==> src/rtl/wb_load_store_master_if.sv <==
// Bundle of the CPU-side load/store handshake and the Wishbone B4 classic
// bus. The master modport is the view used by wb_load_store_master. The slave
// modport is the view used by whatever sits around it: the CPU side and the
// memory/peripheral slave.
interface wb_load_store_master_if;
    // Request side: a request is taken on any rising edge where req_valid_i and
    // req_ready_o are both high. The request fields only need to be stable at
    // that edge. Response side: rsp_valid_o is a one-cycle pulse and cannot be
    // stalled. rsp_err_o and rsp_rdata_o are meaningful only while it is high.
    logic        req_valid_i;
    logic        req_ready_o;
    logic        req_we_i;
    logic [31:0] req_addr_i;
    logic [1:0]  req_size_i;
    logic        req_signed_i;
    logic [31:0] req_wdata_i;
    logic        rsp_valid_o;
    logic [31:0] rsp_rdata_o;
    logic        rsp_err_o;
    // Wishbone classic
    logic        cyc_o;
    logic        stb_o;
    logic        we_o;
    logic [31:0] adr_o;
    logic [3:0]  sel_o;
    logic [31:0] dat_o;
    logic [31:0] dat_i;
    logic        ack_i;
    logic        err_i;
    logic        rty_i;

    modport master (
        input  req_valid_i, req_we_i, req_addr_i, req_size_i, req_signed_i, req_wdata_i,
        output req_ready_o, rsp_valid_o, rsp_rdata_o, rsp_err_o,
        output cyc_o, stb_o, we_o, adr_o, sel_o, dat_o,
        input  dat_i, ack_i, err_i, rty_i
    );

    modport slave (
        output req_valid_i, req_we_i, req_addr_i, req_size_i, req_signed_i, req_wdata_i,
        input  req_ready_o, rsp_valid_o, rsp_rdata_o, rsp_err_o,
        input  cyc_o, stb_o, we_o, adr_o, sel_o, dat_o,
        output dat_i, ack_i, err_i, rty_i
    );
endinterface

==> src/rtl/wb_load_store_master.sv <==
// Wishbone B4 classic master for single CPU loads and stores (byte, half or
// word). Each request becomes one bus cycle. The block builds the byte selects
// and replicates store data across the lanes. It extracts and extends load
// data. It reports misalignment, slave error, retry exhaustion and timeout as
// an error response. dbg_state_o mirrors the FSM state
// (0 IDLE, 1 BUS, 2 GAP, 3 RESP).
module wb_load_store_master #(
    parameter int TIMEOUT_CYCLES = 255,
    parameter int MAX_RETRIES    = 3
) (
    input  logic                   clk_i,
    input  logic                   rst_ni,
    wb_load_store_master_if.master bus,
    output logic [1:0]             dbg_state_o
);

    localparam int              RW       = (MAX_RETRIES < 1) ? 1 : $clog2(MAX_RETRIES + 1);
    localparam logic [RW-1:0]   RTY_MAX  = RW'(MAX_RETRIES);
    localparam logic [15:0]     TMO_LAST = 16'(TIMEOUT_CYCLES - 1);

    typedef enum logic [1:0] {
        S_IDLE = 2'd0,
        S_BUS  = 2'd1,
        S_GAP  = 2'd2,
        S_RESP = 2'd3
    } state_e;

    state_e          state_q, state_d;
    logic            we_q, we_d;
    logic [31:0]     addr_q, addr_d;
    logic [1:0]      size_q, size_d;
    logic            signed_q, signed_d;
    logic [3:0]      sel_q, sel_d;
    logic [31:0]     wdata_q, wdata_d;
    logic [31:0]     rdata_q, rdata_d;
    logic            err_q, err_d;
    logic [15:0]     tmo_cnt_q, tmo_cnt_d;
    logic [RW-1:0]   rty_cnt_q, rty_cnt_d;

    // Byte lanes touched by an access. An illegal size selects no lane.
    function automatic logic [3:0] lane_sel(input logic [1:0] size, input logic [1:0] a);
        logic [3:0] s;
        s = 4'b0000;
        case (size)
            2'b00:   s = 4'b0001 << a;
            2'b01:   s = a[1] ? 4'b1100 : 4'b0011;
            2'b10:   s = 4'b1111;
            default: s = 4'b0000;
        endcase
        return s;
    endfunction

    // Store data is copied onto every lane, so the slave finds it under sel_o.
    function automatic logic [31:0] lane_data(input logic [1:0] size, input logic [31:0] d);
        logic [31:0] r;
        r = d;
        case (size)
            2'b00:   r = {4{d[7:0]}};
            2'b01:   r = {2{d[15:0]}};
            default: r = d;
        endcase
        return r;
    endfunction

    // Move the addressed lane(s) of the bus word down to bit 0 and extend.
    function automatic logic [31:0] load_extract(input logic [31:0] w, input logic [1:0] a,
                                                 input logic [1:0] size, input logic sgn);
        logic [31:0] sh;
        logic [31:0] r;
        sh = 32'h0;
        r  = w;
        case (size)
            2'b00: begin
                sh = w >> {a, 3'b000};
                r  = sgn ? {{24{sh[7]}}, sh[7:0]} : {24'h0, sh[7:0]};
            end
            2'b01: begin
                sh = w >> {a[1], 4'b0000};
                r  = sgn ? {{16{sh[15]}}, sh[15:0]} : {16'h0, sh[15:0]};
            end
            default: r = w;
        endcase
        return r;
    endfunction

    // Request fields are captured on acceptance and left untouched until the
    // next acceptance. The bus therefore sees stable values in BUS and GAP.
    always_comb begin
        state_d   = state_q;
        we_d      = we_q;
        addr_d    = addr_q;
        size_d    = size_q;
        signed_d  = signed_q;
        sel_d     = sel_q;
        wdata_d   = wdata_q;
        rdata_d   = rdata_q;
        err_d     = err_q;
        tmo_cnt_d = tmo_cnt_q;
        rty_cnt_d = rty_cnt_q;

        case (state_q)
            S_IDLE: begin
                if (bus.req_valid_i) begin
                    we_d      = bus.req_we_i;
                    addr_d    = bus.req_addr_i;
                    size_d    = bus.req_size_i;
                    signed_d  = bus.req_signed_i;
                    sel_d     = lane_sel(bus.req_size_i, bus.req_addr_i[1:0]);
                    wdata_d   = lane_data(bus.req_size_i, bus.req_wdata_i);
                    rdata_d   = 32'h0;
                    err_d     = 1'b0;
                    tmo_cnt_d = 16'h0;
                    rty_cnt_d = '0;
                    if ((bus.req_size_i == 2'b11) ||
                        (bus.req_size_i == 2'b01 && bus.req_addr_i[0]) ||
                        (bus.req_size_i == 2'b10 && bus.req_addr_i[1:0] != 2'b00)) begin
                        err_d   = 1'b1;
                        state_d = S_RESP;
                    end else begin
                        state_d = S_BUS;
                    end
                end
            end
            S_BUS: begin
                if (bus.err_i) begin
                    err_d   = 1'b1;
                    state_d = S_RESP;
                end else if (bus.ack_i) begin
                    if (!we_q) begin
                        rdata_d = load_extract(bus.dat_i, addr_q[1:0], size_q, signed_q);
                    end
                    state_d = S_RESP;
                end else if (bus.rty_i) begin
                    if (rty_cnt_q < RTY_MAX) begin
                        rty_cnt_d = rty_cnt_q + RW'(1);
                        state_d   = S_GAP;
                    end else begin
                        err_d   = 1'b1;
                        state_d = S_RESP;
                    end
                end else if (tmo_cnt_q == TMO_LAST) begin
                    err_d   = 1'b1;
                    state_d = S_RESP;
                end else begin
                    tmo_cnt_d = tmo_cnt_q + 16'h1;
                end
            end
            S_GAP: begin
                tmo_cnt_d = 16'h0;
                state_d   = S_BUS;
            end
            S_RESP: begin
                state_d = S_IDLE;
            end
            default: state_d = S_IDLE;
        endcase
    end

    // State and request registers. Reset abandons any transfer in flight.
    always_ff @(posedge clk_i) begin
        if (!rst_ni) begin
            state_q   <= S_IDLE;
            we_q      <= 1'b0;
            addr_q    <= 32'h0;
            size_q    <= 2'b00;
            signed_q  <= 1'b0;
            sel_q     <= 4'h0;
            wdata_q   <= 32'h0;
            rdata_q   <= 32'h0;
            err_q     <= 1'b0;
            tmo_cnt_q <= 16'h0;
            rty_cnt_q <= '0;
        end else begin
            state_q   <= state_d;
            we_q      <= we_d;
            addr_q    <= addr_d;
            size_q    <= size_d;
            signed_q  <= signed_d;
            sel_q     <= sel_d;
            wdata_q   <= wdata_d;
            rdata_q   <= rdata_d;
            err_q     <= err_d;
            tmo_cnt_q <= tmo_cnt_d;
            rty_cnt_q <= rty_cnt_d;
        end
    end

    // Outputs decode straight from registered state. cyc/stb are high only in BUS.
    always_comb begin
        bus.req_ready_o = (state_q == S_IDLE);
        bus.rsp_valid_o = (state_q == S_RESP);
        bus.rsp_err_o   = (state_q == S_RESP) && err_q;
        bus.rsp_rdata_o = (state_q == S_RESP) ? rdata_q : 32'h0;
        bus.cyc_o       = (state_q == S_BUS);
        bus.stb_o       = (state_q == S_BUS);
        bus.we_o        = (state_q == S_BUS) && we_q;
        bus.adr_o       = {addr_q[31:2], 2'b00};
        bus.sel_o       = sel_q;
        bus.dat_o       = wdata_q;
        dbg_state_o     = state_q;
    end

endmodule

==> src/flat_wrapper.sv <==
// flat-port wrapper written by rule: the top's interface ports become plain ports
module wb_load_store_master_flat 
#(
    parameter int TIMEOUT_CYCLES = 255,
    parameter int MAX_RETRIES    = 3
)
  (clk_i, rst_ni, dbg_state_o, bus_req_valid_i, bus_req_we_i, bus_req_addr_i, bus_req_size_i, bus_req_signed_i, bus_req_wdata_i, bus_req_ready_o, bus_rsp_valid_o, bus_rsp_rdata_o, bus_rsp_err_o, bus_cyc_o, bus_stb_o, bus_we_o, bus_adr_o, bus_sel_o, bus_dat_o, bus_dat_i, bus_ack_i, bus_err_i, bus_rty_i);
  wb_load_store_master_if bus_i ();
  input  logic clk_i;
  input  logic rst_ni;
  output logic [1:0] dbg_state_o;
  input wire logic [$bits(bus_i.req_valid_i)-1:0] bus_req_valid_i;
  input wire logic [$bits(bus_i.req_we_i)-1:0] bus_req_we_i;
  input wire logic [$bits(bus_i.req_addr_i)-1:0] bus_req_addr_i;
  input wire logic [$bits(bus_i.req_size_i)-1:0] bus_req_size_i;
  input wire logic [$bits(bus_i.req_signed_i)-1:0] bus_req_signed_i;
  input wire logic [$bits(bus_i.req_wdata_i)-1:0] bus_req_wdata_i;
  output wire logic [$bits(bus_i.req_ready_o)-1:0] bus_req_ready_o;
  output wire logic [$bits(bus_i.rsp_valid_o)-1:0] bus_rsp_valid_o;
  output wire logic [$bits(bus_i.rsp_rdata_o)-1:0] bus_rsp_rdata_o;
  output wire logic [$bits(bus_i.rsp_err_o)-1:0] bus_rsp_err_o;
  output wire logic [$bits(bus_i.cyc_o)-1:0] bus_cyc_o;
  output wire logic [$bits(bus_i.stb_o)-1:0] bus_stb_o;
  output wire logic [$bits(bus_i.we_o)-1:0] bus_we_o;
  output wire logic [$bits(bus_i.adr_o)-1:0] bus_adr_o;
  output wire logic [$bits(bus_i.sel_o)-1:0] bus_sel_o;
  output wire logic [$bits(bus_i.dat_o)-1:0] bus_dat_o;
  input wire logic [$bits(bus_i.dat_i)-1:0] bus_dat_i;
  input wire logic [$bits(bus_i.ack_i)-1:0] bus_ack_i;
  input wire logic [$bits(bus_i.err_i)-1:0] bus_err_i;
  input wire logic [$bits(bus_i.rty_i)-1:0] bus_rty_i;
  assign bus_i.req_valid_i = bus_req_valid_i;
  assign bus_i.req_we_i = bus_req_we_i;
  assign bus_i.req_addr_i = bus_req_addr_i;
  assign bus_i.req_size_i = bus_req_size_i;
  assign bus_i.req_signed_i = bus_req_signed_i;
  assign bus_i.req_wdata_i = bus_req_wdata_i;
  assign bus_req_ready_o = bus_i.req_ready_o;
  assign bus_rsp_valid_o = bus_i.rsp_valid_o;
  assign bus_rsp_rdata_o = bus_i.rsp_rdata_o;
  assign bus_rsp_err_o = bus_i.rsp_err_o;
  assign bus_cyc_o = bus_i.cyc_o;
  assign bus_stb_o = bus_i.stb_o;
  assign bus_we_o = bus_i.we_o;
  assign bus_adr_o = bus_i.adr_o;
  assign bus_sel_o = bus_i.sel_o;
  assign bus_dat_o = bus_i.dat_o;
  assign bus_i.dat_i = bus_dat_i;
  assign bus_i.ack_i = bus_ack_i;
  assign bus_i.err_i = bus_err_i;
  assign bus_i.rty_i = bus_rty_i;
  wb_load_store_master #(.TIMEOUT_CYCLES(TIMEOUT_CYCLES), .MAX_RETRIES(MAX_RETRIES)) u_core (.clk_i(clk_i), .rst_ni(rst_ni), .bus(bus_i), .dbg_state_o(dbg_state_o));
endmodule
==> config.mk <==
export PLATFORM = ihp-sg13g2
export DESIGN_NAME = wb_load_store_master_flat
export DESIGN_NICKNAME = d
export VERILOG_FILES = /design/src/rtl/wb_load_store_master_if.sv /design/src/rtl/wb_load_store_master.sv /design/src/flat_wrapper.sv
export SDC_FILE = /design/constraint.sdc
export NUM_CORES = 1
export LEC_CHECK = 0
export BUFFER_PORTS_ARGS = -buffer_cell sg13g2_buf_2
export CAP_MARGIN = 20
export CELL_PAD_IN_SITES_DETAIL_PLACEMENT = 1
export CELL_PAD_IN_SITES_GLOBAL_PLACEMENT = 2
export CORE_MARGIN = 24
export CORE_UTILIZATION = 34
export CTS_CLUSTER_DIAMETER = 50
export CTS_CLUSTER_SIZE = 7
export DETAILED_ROUTE_END_ITERATION = 8
export GPL_ROUTABILITY_DRIVEN = 0
export PLACE_DENSITY_LB_ADDON = 0.1
export SYNTH_ARGS = -nofsm -noshare
export SYNTH_HDL_FRONTEND = slang
export SYNTH_SLANG_ARGS = --single-unit
==> constraint.sdc <==
create_clock -name clk_i -period 1.7 [get_ports clk_i]
set_clock_uncertainty 0.15 [all_clocks]
set_input_delay 0.17 -clock clk_i [delete_from_list [all_inputs] [get_ports clk_i]]
set_output_delay 0.17 -clock clk_i [all_outputs]
set_load 0.03 [all_outputs]
==> results.txt, run 1 <==
----------------------------------------------------
[Outcome]
  Result of the run ... finished, violations left
  Violations in the final reports ... max-fanout violations

[Worst hold path]
  Worst hold path cell count ... 4
  Worst-case hold path end point ... u_core.rdata_q[11]$_SDFFE_PN0P_
  Worst hold start ... bus_dat_i[11]
  Worst min-delay path category ... in2reg

[Floorplan]
  Taps Inserted ... 0
  Die Footprint ... 57,710 um2
  Number of standard-cell rows in the floorplan ... 50
  Count of boundary I/O pins ... 214
  Die W ... 240.2 um
  Initial Util ... 0.3462
  Floorplan core area ... 36,290 um2
  Die Height ... 240.2 um

[Clock network]
  Number of H-tree levels ... 5
  Number of clock buffers inserted by TritonCTS ... 49
  TritonCTS clock tree ... built
  Clock latency of the later-clocked register in the worst-skew pair ... 0.37 ns
  Clock net sink count ... 125
  Clk pin slew, worst setup/hold paths ... 0.02 ns
  Clk root buf ... sg13g2_buf_8
  Max Buffers Root-to-Sink ... 3

[Final layout]
  Number of nets in the layout ... 1,398
  Diode insertion count for antenna repair ... 0
  Layout cell share with drive strength beyond 1 ... 0.2251
  Area Overhead vs Synth ... 46.29%
  Filler-free cell count of the finished design ... 1,293
  Most frequent standard cell in the layout excluding fill and tap cells ... sg13g2_buf_2
  Commonest non-fill, non-tap cells in the layout ... sg13g2_buf_2, sg13g2_dfrbpq_1, sg13g2_tiehi

[Routing]
  Metal4 wire len ... 436 um
  Routed wire length ... 35,920 um
  Antenna Nets Post-Route ... 0
  Drc violations ... 0
  Vias per std cell ... 5.310
  Average wire length per cell after detail routing ... 27.78 um
  Vias after detailed routing ... 6,866
  Iteration-0 DRC Markers ... 282
  Sum of routed wire segments on Metal2 ... 19,240 um
  Pre-antenna DRT Iters ... 4
  Routed length on Metal3 ... 16,240 um

[Timing]
  Final worst path period need ... 1.549 ns
  Pins Over Slew Limit ... 0
  Final worst slack ... 0.1513 ns
  Pins over their fanout limit ... 1
  Fmax achieved ... 645.7 MHz
  Final-report hold violation count ... 0
  RSZ-0062 raised after global routing ... no
  Max-Slew Margin vs Limit ... 0.8742
  Tightest Pin Transition ... 0.3153 ns
  Portion of the clock cycle consumed by the worst path in the final layout ... 0.9110
  Count of final setup violators ... 0
  Accumulated negative setup slack ... 0 ns

[Power and ir drop]
  Static leakage ... 1127 nW
  Worst IR drop on VDD ... 0.007430 V
  Pwr per Cell Area ... 502.8 nW/um2

[GRT]
  GRT overflow ... 0
  Combined global-route utilization of all metal layers ... 0.08240
  Initial antenna violation count ... 0
  First-pass GRT wire length ... 54,500 um
  Maximum number of pins on one net before global-route repair ... 17
  Via count of the first global-routing pass ... 7,666

[Setup path]
  Launching element type of the critical path ... flop
  Worst Setup End Kind ... primary output
  Req. time, crit path ... 1.38 ns
  Worst-case reg-to-reg path depth ... 7
  Endpoint of the lowest-slack register-to-register path ... u_core.rdata_q[9]$_SDFFE_PN0P_
  RR Startpoint ... u_core.addr_q[1]$_SDFFE_PN0P_
  Slack of the worst reg-to-reg path ... 0.31 ns
  Arrival time of data at the critical path endpoint ... 1.23 ns
  CP max FO ... 8
  Critical path type ... reg2out

[Placed design]
  Pre-CTS setup slack ... 0.2297 ns
  Post-Place Cells ... 1,142
  Detailed placement HPWL ... 28,010 um
  Count of input and output buffers ... 211

[Synth]
  Number of different library cells in the post-synthesis netlist ... 39
  Synthesized instance count ... 811
  Synth Cell Area ... 12,560 um2
  Top cells by area, synth ... sg13g2_dfrbpq_1, sg13g2_a21oi_1, sg13g2_nand2_1
  Post-synthesis cell type with the largest combined area ... sg13g2_dfrbpq_1
  Post-synthesis sequential element count ... 125
  Share of synthesized area occupied by flip-flops and latches ... 0.4875
  Syn_area_per_cell ... 15.49 um2
  Warnings from Yosys ... 1
  Area share of the largest cell type after synthesis ... 0.4875

[Run]
  # Max-Cap Violations ... 0

----------------------------------------------------
## layout make-up
class | instances | area, um2
fillers | 2527 | 17910
flip-flops and latches | 125 | 6124
multi-input cells | 571 | 5443
repair buffers | 406 | 4298
clock buffers | 49 | 1504
tie cells | 127 | 921.7
inverters | 12 | 70.76
clock inverters | 3 | 16.33
## sequential cells by signal, summed over array words and instances, names as in the netlist
name and cells:
u_core.addr_q 32, u_core.rty_cnt_q 2, u_core.bus.dat_o 32, u_core.bus.sel_o 4, u_core.tmo_cnt_q 16, u_core.rdata_q 32, u_core.size_q 2, u_core.we_q 1
u_core.dbg_state_o 2, u_core.signed_q 1, u_core.err_q 1
## Yosys cell counts (all sizes together)
library cell,n
buf,101
nor2b,15
nand4,4
mux2,23
or2,3
nand2b,14
nand3b,18
nor3,25
inv,12
and4,3
and3,1
tiehi,1
nor4,4
dfrbpq,125
a221oi,1
xnor2,12
a21o,28
xor2,2
and2,40
a21oi,102
nand3,63
a22oi,13
tielo,1
nor2,75
nand2,103
o21ai,22
## per-layer routing
metal   global-route usage  up-vias  share of wire
Metal3              0.1343       58           0.45
Metal2              0.2017     3165           0.54
Metal5                   0        -              0
Metal4           0.0005252        0          0.012
Metal1                   -     3643              -
## per-stage QoR
step	instance area [um2]	power, mW	util	hold WS [ns]
after global routing	18380	9.576	0.5065	0.02303
after global placement	15210	5.180	0.4191	0.1346
final	18380	9.240	0.5065	0.02635
after CTS	18360	9.300	0.5059	0.005391
after floorplan	13470	4.831	-	0.1257
after detailed placement	15220	5.184	0.4193	0.1351
## worst max-delay path, stage by stage, from the launching register on
cell and delay [ns]:
sg13g2_dfrbpq_1 0.19, sg13g2_buf_4 0.12, sg13g2_inv_2 0.06, sg13g2_nor2_2 0.07, sg13g2_buf_8 0.09, sg13g2_buf_2 0.11, sg13g2_and2_1 0.11, sg13g2_buf_2 0.12
## how the worst max path moves through the flow
stage / slack, ns / from / cells after the start / end
after global placement: 0.27 / rst_ni / 6 / u_core.addr_q[20]$_SDFFE_PN0P_
final: 0.15 / u_core.dbg_state_o[0]$_SDFFE_PN0P_ / 7 / bus_rsp_rdata_o[22]
after floorplan: 0.34 / u_core.dbg_state_o[0]$_SDFFE_PN0P_ / 6 / bus_rsp_rdata_o[0]
after detailed placement: 0.23 / u_core.dbg_state_o[0]$_SDFFE_PN0P_ / 6 / u_core.rdata_q[19]$_SDFFE_PN0P_
after global routing: 0.04 / u_core.dbg_state_o[0]$_SDFFE_PN0P_ / 7 / bus_rsp_rdata_o[22]
after CTS: 0.004 / u_core.dbg_state_o[1]$_SDFFE_PN0P_ / 6 / bus_rsp_rdata_o[30]
## repair_timing
action | CTS | global route
endpoints found under the setup margin | 30 | 28
setup buffers | 0 | 0
pin swaps | 0 | 0
hold buffers | 99 | 0
gates resized for setup | 2 | 7
hold endpoints to repair | 105 | 0
## logic make-up after synthesis
family | synth area share
simple gates | 0.2523
flops | 0.4875
mux | 0.03336
compound gates | 0.1311
buf+inv | 0.07843
other cells | 0.001155
xor+xnor | 0.01618
## report_power, final
group / switching (mW) / total (mW) / internal, mW
combinational: 0.609 / 1.07 / 0.464
sequential: 0.0544 / 4.23 / 4.17
clock: 1.15 / 3.94 / 2.79
Power figures use the tool's default switching activity.
==> inputs of run 2 (changes only) <==
--- a/config.mk
+++ b/config.mk
@@ -7,15 +7,12 @@
 export LEC_CHECK = 0
 export BUFFER_PORTS_ARGS = -buffer_cell sg13g2_buf_2
 export CAP_MARGIN = 20
-export CELL_PAD_IN_SITES_DETAIL_PLACEMENT = 1
-export CELL_PAD_IN_SITES_GLOBAL_PLACEMENT = 2
 export CORE_MARGIN = 24
-export CORE_UTILIZATION = 34
+export CORE_UTILIZATION = 40
 export CTS_CLUSTER_DIAMETER = 50
 export CTS_CLUSTER_SIZE = 7
 export DETAILED_ROUTE_END_ITERATION = 8
 export GPL_ROUTABILITY_DRIVEN = 0
-export PLACE_DENSITY_LB_ADDON = 0.1
 export SYNTH_ARGS = -nofsm -noshare
 export SYNTH_HDL_FRONTEND = slang
 export SYNTH_SLANG_ARGS = --single-unit
==> run 2 against run 1 <==
  * The flow still finishes with violations (max-fanout violations)
  * Core utilization rose by 8.9 points
  * Sequential share of layout area grew 0.056 points
  * Via count rose by 1.8%
  * Global-route usage up 0.55 points
  * Clock power hardly changed
  * Hold slack got worse by 0.0058 ns
  * Critical path depth shrank 1
  * Power is 0.22% lower
  * First-iteration DRC count grew 30%
  * Combinational power about the same
==> results.txt, run 2 (synthesis gave the netlist of run 1 again) <==
----------------------------------------------------
[Outcome]
  Result of the run ... finished, violations left (unchanged)
  Violations in the final reports ... max-fanout violations (unchanged)

[Timing]
  Portion of the clock cycle consumed by the worst path in the final layout ... 0.9293 (was 0.9110)
  Fmax achieved ... 633.0 MHz (was 645.7 MHz)
  Final worst path period need ... 1.580 ns (was 1.549 ns)
  Pins over their fanout limit ... 1 (unchanged)
  Final-report hold violation count ... 0 (unchanged)
  Tightest Pin Transition ... 0.3271 ns (was 0.3153 ns)
  Worst Hold Slack ... 0.02056 ns (was 0.02635 ns)
  Max-Slew Margin vs Limit ... 0.8695 (was 0.8742)
  Pins Over Slew Limit ... 0 (unchanged)
  RSZ-0062 raised after global routing ... no (unchanged)
  Count of final setup violators ... 0 (unchanged)

[Setup path]
  Critical path type ... reg2out (unchanged)
  Crit-path leading delay family ... buffers and inverters (unchanged)
  Cell with the biggest individual delay on the critical path ... sg13g2_dfrbpq_1 (unchanged)
  Arrival time of data at the critical path endpoint ... 1.26 ns (was 1.23 ns)
  Worst setup path startpoint ... u_core.dbg_state_o[0]$_SDFFE_PN0P_ (unchanged)
  Launching element type of the critical path ... flop (unchanged)
  Critical path buffer and inverter count ... 4 (was 5)
  Worst Setup End Kind ... primary output (unchanged)
  CP max FO ... 8 (unchanged)
  RR Startpoint ... u_core.dbg_state_o[0]$_SDFFE_PN0P_ (was u_core.addr_q[1]$_SDFFE_PN0P_)
  Req. time, crit path ... 1.38 ns (about the same)
  Peak per-stage delay on the critical path ... 0.25 ns (was 0.19 ns)
  Series of cell instances along the critical path ... inv_2, nor2_2, buf_4, buf_1, and2_1, buf_2 (was buf_4, inv_2, nor2_2, buf_8, buf_2, and2_1, buf_2)

[Routing]
  Routed wire length ... 33,980 um (was 35,920 um)
  Pre-antenna DRT Iters ... 5 (was 4)
  Drc violations ... 0 (unchanged)
  Vias after detailed routing ... 6,989 (was 6,866)
  Antenna Nets Post-Route ... 0 (unchanged)
  Iteration-0 DRC Markers ... 366 (was 282)
  Average wire length per cell after detail routing ... 26.30 um (was 27.78 um)
  Vias per std cell ... 5.409 (was 5.310)

[Clock network]
  Number of H-tree levels ... 5 (unchanged)
  Clk pin slew, worst setup/hold paths ... 0.02 ns (about the same)
  Max Buffers Root-to-Sink ... 3 (unchanged)
  Clock net sink count ... 125 (unchanged)
  Number of clock buffers inserted by TritonCTS ... 49 (unchanged)
  Clock latency of the later-clocked register in the worst-skew pair ... 0.36 ns (was 0.37 ns)
  TritonCTS clock tree ... built (unchanged)
  Clk root buf ... sg13g2_buf_8 (unchanged)

[Floorplan]
  Number of standard-cell rows in the floorplan ... 46 (was 50)
  Initial Util ... 0.4079 (was 0.3462)
  Die Height ... 225.2 um (was 240.2 um)
  Die Footprint ... 50,720 um2 (was 57,710 um2)
  Floorplan core area ... 30,800 um2 (was 36,290 um2)
  Taps Inserted ... 0 (unchanged)
  Die W ... 225.2 um (was 240.2 um)
  Count of boundary I/O pins ... 214 (unchanged)

[Final layout]
  Diode insertion count for antenna repair ... 0 (unchanged)
  Fillers ... 1,614 (was 2,527)
  Sequential Area ... 6125 um2 (was 6124 um2)
  Core utilization of the finished layout ... 0.5959 (was 0.5065)
  Filler-free cell count of the finished design ... 1,292 (was 1,293)
  Number of nets in the layout ... 1,397 (was 1,398)
  Area Overhead vs Synth ... 46.09% (was 46.29%)
  Commonest non-fill, non-tap cells in the layout ... sg13g2_buf_2, sg13g2_tiehi, sg13g2_dfrbpq_1 (was sg13g2_buf_2, sg13g2_dfrbpq_1, sg13g2_tiehi)
  Most frequent standard cell in the layout excluding fill and tap cells ... sg13g2_buf_2 (unchanged)
  Area taken by multi-input logic gates ... 5443 um2 (unchanged)
  Layout cell share with drive strength beyond 1 ... 0.2260 (was 0.2251)

[Run]
  # Max-Cap Violations ... 0 (unchanged)

[Placed design]
  Count of input and output buffers ... 211 (unchanged)
  Post-Place Cells ... 1,141 (was 1,142)
  Detailed placement HPWL ... 25,480 um (was 28,010 um)

[GRT]
  First-pass GRT wire length ... 50,800 um (was 54,500 um)
  Via count of the first global-routing pass ... 7,189 (was 7,666)
  Initial antenna violation count ... 0 (unchanged)
  GRT overflow ... 0 (unchanged)
  Combined global-route utilization of all metal layers ... 0.08786 (was 0.08240)
  Maximum number of pins on one net before global-route repair ... 17 (unchanged)

[Worst hold path]
  Worst hold start ... bus_dat_i[11] (unchanged)
  Worst min-delay path category ... in2reg (unchanged)

[Power and ir drop]
  Pwr per Cell Area ... 502.3 nW/um2 (was 502.8 nW/um2)
  Final Power ... 9.219 mW (was 9.240 mW)
  Static leakage ... 917.1 nW (was 1127 nW)
  Worst IR drop on VDD ... 0.009960 V (was 0.007430 V)

----------------------------------------------------
==> run 2: tightest hold or removal path, stage by stage <==
cell and delay [ns]:
sg13g2_buf_2 0.07, sg13g2_a22oi_1 0.09, sg13g2_a21oi_1 0.09, sg13g2_a21o_1 0.08
==> run 2: what timing repair did <==
action	in CTS	in global routing
endpoints found under the hold margin	101	0
endpoints found under the setup margin	22	25
hold buffers	99	0
resized for setup	4	6
setup buffers	0	0
==> run 2: per-stage QoR <==
| step | setup WS, ns | instance area, um2 | TNS, ns |
|---|---|---|---|
| 6_report | 0.1201 | 18350 | 0 |
| 5_1_grt | 0.0009280 | 18350 | 0 |
| 4_1_cts | -0.001018 | 18340 | -0.001436 |
| 3_5_place_dp | 0.2587 | 15190 | 0 |
| 3_3_place_gp | 0.3263 | 15190 | 0 |
| 2_1_floorplan | 0.3423 | 13470 | 0 |
==> run 2: where the power goes <==
group / switching, mW / total (mW) / internal (mW)
combinational: 0.599 / 1.06 / 0.463
clock: 1.14 / 3.93 / 2.79
sequential: 0.0537 / 4.23 / 4.17
==> run 2: final timing paths <==
kind	to	slack (ns)	depth (start not counted)
setup / recovery	bus_rsp_rdata_o[8]	0.12	6
hold / removal	u_core.rdata_q[11]$_SDFFE_PN0P_	0.02	4
setup reg to reg	u_core.rdata_q[28]$_SDFFE_PN0P_	0.25	8
hold reg to reg	u_core.bus.dat_o[16]$_SDFFE_PN0P_	0.14	2
==> run 2: layout make-up <==
cell class              instances  share of cell area
multi-input cells             571              0.2966
clock inverters                 3           0.0008898
tie cells                     127             0.05022
clock buffers                  49             0.08196
flip-flops and latches        125              0.3338
repair buffers                405              0.2327
inverters                      12            0.003856
==> run 2: metal layers <==
| metal | vias up | part of all wire | GRT usage | routed length, um |
|---|---|---|---|---|
| Metal2 | 3182 | 0.53 | 0.2241 | 18170 |
| Metal4 | 0 | 0.040 | 0.004718 | 1370 |
| Metal1 | 3643 | - | - | - |
| Metal3 | 164 | 0.42 | 0.1330 | 14440 |
| Metal5 | - | 0 | 0 | 0 |
==> inputs of run 3 (changes only) <==
--- a/config.mk
+++ b/config.mk
@@ -13,6 +13,7 @@
 export CTS_CLUSTER_SIZE = 7
 export DETAILED_ROUTE_END_ITERATION = 8
 export GPL_ROUTABILITY_DRIVEN = 0
+export SETUP_SLACK_MARGIN = 0.5
 export SYNTH_ARGS = -nofsm -noshare
 export SYNTH_HDL_FRONTEND = slang
 export SYNTH_SLANG_ARGS = --single-unit
==> run 3 against run 2 <==
  * The run still ends with max-fanout violations unresolved
  * Maximum frequency rose by 1.9%
  * Combinational power increased by 40%
  * Final area is 15% higher
  * Clock power about the same
  * Critical endpoint is now u_core.tmo_cnt_q[9]$_SDFFE_PN0P_
  * Power is 4.8% higher
==> results.txt, run 3 (synthesis gave the netlist of run 1 again) <==
----------------------------------------------------
[Timing]
  Max-Slew Margin vs Limit ... 0.8563 (was 0.8695)
  Portion of the clock cycle consumed by the worst path in the final layout ... 0.9119 (was 0.9293)
  RSZ-0062 raised after global routing ... yes (was no)
  Fmax achieved ... 645.1 MHz (was 633.0 MHz)
  Accumulated negative setup slack ... 0 ns (unchanged)
  Final-report hold violation count ... 0 (unchanged)
  Count of final setup violators ... 0 (unchanged)
  Pins Over Slew Limit ... 0 (unchanged)
  Final worst path period need ... 1.550 ns (was 1.580 ns)
  Pins over their fanout limit ... 1 (unchanged)
  Tightest Pin Transition ... 0.3602 ns (was 0.3271 ns)

[Floorplan]
  Die W ... 225.2 um (unchanged)
  Number of standard-cell rows in the floorplan ... 46 (unchanged)
  Die Footprint ... 50,720 um2 (unchanged)
  Count of boundary I/O pins ... 214 (unchanged)
  Die Height ... 225.2 um (unchanged)
  Taps Inserted ... 0 (unchanged)
  Initial Util ... 0.4079 (unchanged)
  Floorplan core area ... 30,800 um2 (unchanged)

[Outcome]
  Result of the run ... finished, violations left (unchanged)
  Violations in the final reports ... max-fanout violations (unchanged)

[GRT]
  Combined global-route utilization of all metal layers ... 0.09367 (was 0.08786)
  Maximum number of pins on one net before global-route repair ... 17 (unchanged)
  Via count of the first global-routing pass ... 7,611 (was 7,189)
  Initial antenna violation count ... 0 (unchanged)
  First-pass GRT wire length ... 54,160 um (was 50,800 um)
  GRT overflow ... 0 (unchanged)

[Setup path]
  Req. time, crit path ... 1.80 ns (was 1.38 ns)
  Arrival time of data at the critical path endpoint ... 1.65 ns (was 1.26 ns)
  Launching element type of the critical path ... flop (unchanged)
  Most prevalent standard cell on the critical path ... sg13g2_buf_2
  Worst Setup End Kind ... flop (was primary output)
  Critical path type ... reg2reg (was reg2out)
  Cell with the biggest individual delay on the critical path ... sg13g2_dfrbpq_2 (was sg13g2_dfrbpq_1)
  Peak per-stage delay on the critical path ... 0.19 ns (was 0.25 ns)
  Crit-path leading delay family ... buffers and inverters (unchanged)
  Critical path buffer and inverter count ... 6 (was 4)
  Slack of the worst reg-to-reg path ... 0.15 ns (was 0.25 ns)
  Series of cell instances along the critical path ... buf_8, buf_2, nor2b_2, buf_2, buf_2, a22oi_1, buf_4, buf_1, nor3_2, xnor2_1, nor2_1 (was inv_2, nor2_2, buf_4, buf_1, and2_1, buf_2)
  CP max FO ... 4 (was 8)

[Run]
  # Max-Cap Violations ... 0 (unchanged)

[Power and ir drop]
  Static leakage ... 831.7 nW (was 917.1 nW)
  P_int ... 7.746 mW (was 7.426 mW)
  Switching Power ... 1.915 mW (was 1.792 mW)
  Final Power ... 9.661 mW (was 9.219 mW)
  Relative contribution of the clock network to total power ... 0.409 (was 0.426)
  Register share of total power ... 0.438 (was 0.459)
  Combinational group share of total power ... 0.153 (was 0.115)
  Pwr per Cell Area ... 458.4 nW/um2 (was 502.3 nW/um2)
  Switching power as a share of total power ... 0.1982 (was 0.1944)
  Worst IR drop on VDD ... 0.01108 V (was 0.009960 V)

[Clock network]
  Clock net sink count ... 125 (unchanged)
  Number of H-tree levels ... 5 (unchanged)
  Max Buffers Root-to-Sink ... 3 (unchanged)
  Clk pin slew, worst setup/hold paths ... 0.03 ns (was 0.02 ns)
  Clock latency of the later-clocked register in the worst-skew pair ... 0.38 ns (was 0.36 ns)
  Number of clock buffers inserted by TritonCTS ... 49 (unchanged)
  Clk root buf ... sg13g2_buf_8 (unchanged)
  TritonCTS clock tree ... built (unchanged)

[Placed design]
  Dpl cell area ... 15,210 um2 (was 15,190 um2)
  Detailed placement HPWL ... 25,560 um (was 25,480 um)
  Count of input and output buffers ... 211 (unchanged)

[Final layout]
  Area Overhead vs Synth ... 67.78% (was 46.09%)
  Commonest non-fill, non-tap cells in the layout ... sg13g2_buf_2, sg13g2_tiehi, sg13g2_dfrbpq_1 (unchanged)
  Diode insertion count for antenna repair ... 0 (unchanged)
  Number of nets in the layout ... 1,481 (was 1,397)
  Sequential Area ... 6142 um2 (was 6125 um2)
  Area taken by multi-input logic gates ... 5835 um2 (was 5443 um2)
  Fillers ... 1,373 (was 1,614)
  Layout cell share with drive strength beyond 1 ... 0.3377 (was 0.2260)
  Most frequent standard cell in the layout excluding fill and tap cells ... sg13g2_buf_2 (unchanged)
  Area of all placed cells without fillers ... 21,080 um2 (was 18,350 um2)

[Worst hold path]
  Worst min-delay path category ... in2reg (unchanged)

[Routing]
  Drc violations ... 0 (unchanged)
  Iteration-0 DRC Markers ... 399 (was 366)
  Pre-antenna DRT Iters ... 7 (was 5)
  Vias after detailed routing ... 7,443 (was 6,989)
  Antenna Nets Post-Route ... 0 (unchanged)
  Average wire length per cell after detail routing ... 27.02 um (was 26.30 um)
  Routed wire length ... 37,200 um (was 33,980 um)
  Vias per std cell ... 5.405 (was 5.409)

----------------------------------------------------
## run 3: cell count changes in the layout (fill, tap and decap cells not counted), moves of 11 or more
cell            delta
sg13g2_a21oi_1    -26
sg13g2_a21oi_2    +26
sg13g2_and2_1     -18
sg13g2_and2_2     +18
sg13g2_buf_16     +11
sg13g2_buf_2      -19
sg13g2_buf_4      +13
sg13g2_buf_8      +73
sg13g2_nor2_1     -18
sg13g2_nor2_2     +18
sg13g2_nor3_1     -14
sg13g2_nor3_2     +14
## run 3: metrics by stage
step | std cells | setup slack [ns] | util | hold WS (ns)
after global routing | 1377 | 0.1117 | 0.6844 | 0.01010
after global placement | 1139 | 0.2663 | 0.4939 | 0.1291
after detailed placement | 1139 | 0.2031 | 0.4939 | 0.1346
after CTS | 1359 | 0.1946 | 0.6675 | 0.009114
after floorplan | 936 | 0.4554 | - | 0.1257
final | 1377 | 0.1498 | 0.6844 | 0.02719
## run 3: final timing paths
path	to	depth (start not counted)	start
max	u_core.tmo_cnt_q[9]$_SDFFE_PN0P_	11	u_core.dbg_state_o[0]$_SDFFE_PN0P_
min reg2reg	u_core.bus.dat_o[16]$_SDFFE_PN0P_	2	u_core.bus.dat_o[16]$_SDFFE_PN0P_
max reg2reg	u_core.tmo_cnt_q[9]$_SDFFE_PN0P_	11	u_core.dbg_state_o[0]$_SDFFE_PN0P_
min	u_core.bus.dat_o[20]$_SDFFE_PN0P_	4	bus_req_size_i[1]
## run 3: layer usage
layer	GRT usage	up-vias	wire (um)
Metal1	-	3812	-
Metal2	0.2377	3404	20130
Metal3	0.1434	223	15460
Metal4	0.004117	4	1609
Metal5	0	-	8
## run 3: repair_timing
item,CTS,global route
setup buffers,67,17
gates resized for setup,235,80
hold buffers,100,1
setup endpoints to repair,137,163
pin swaps,30,24
hold endpoints to repair,104,1
## run 3: worst reg2reg max path, delay by kind of cell (launching register included)
| kind | cells | stage delay (ns) |
|---|---|---|
| buf+inv | 6 | 0.57 |
| xor+xnor | 1 | 0.12 |
| flops | 1 | 0.19 |
| compound gates | 1 | 0.10 |
| simple gates | 3 | 0.30 |
## run 3: power groups by stage
stage	Sequential [mW]	Clock, mW	Combinational, mW
after floorplan	4.31	0	0.527
after global placement	4.26	0	0.898
after global routing	4.24	4.14	1.59
final	4.23	3.95	1.48
after detailed placement	4.26	0	0.903
after CTS	4.23	3.98	1.37
## run 3: area by class of cell
class | instances | share of cell area
multi-input combinational | 571 | 0.2768
clock buffer | 50 | 0.07171
clock inverter | 3 | 0.0007747
tie | 127 | 0.04373
inverter | 12 | 0.003874
timing repair buffer | 489 | 0.3117
sequential | 125 | 0.2914
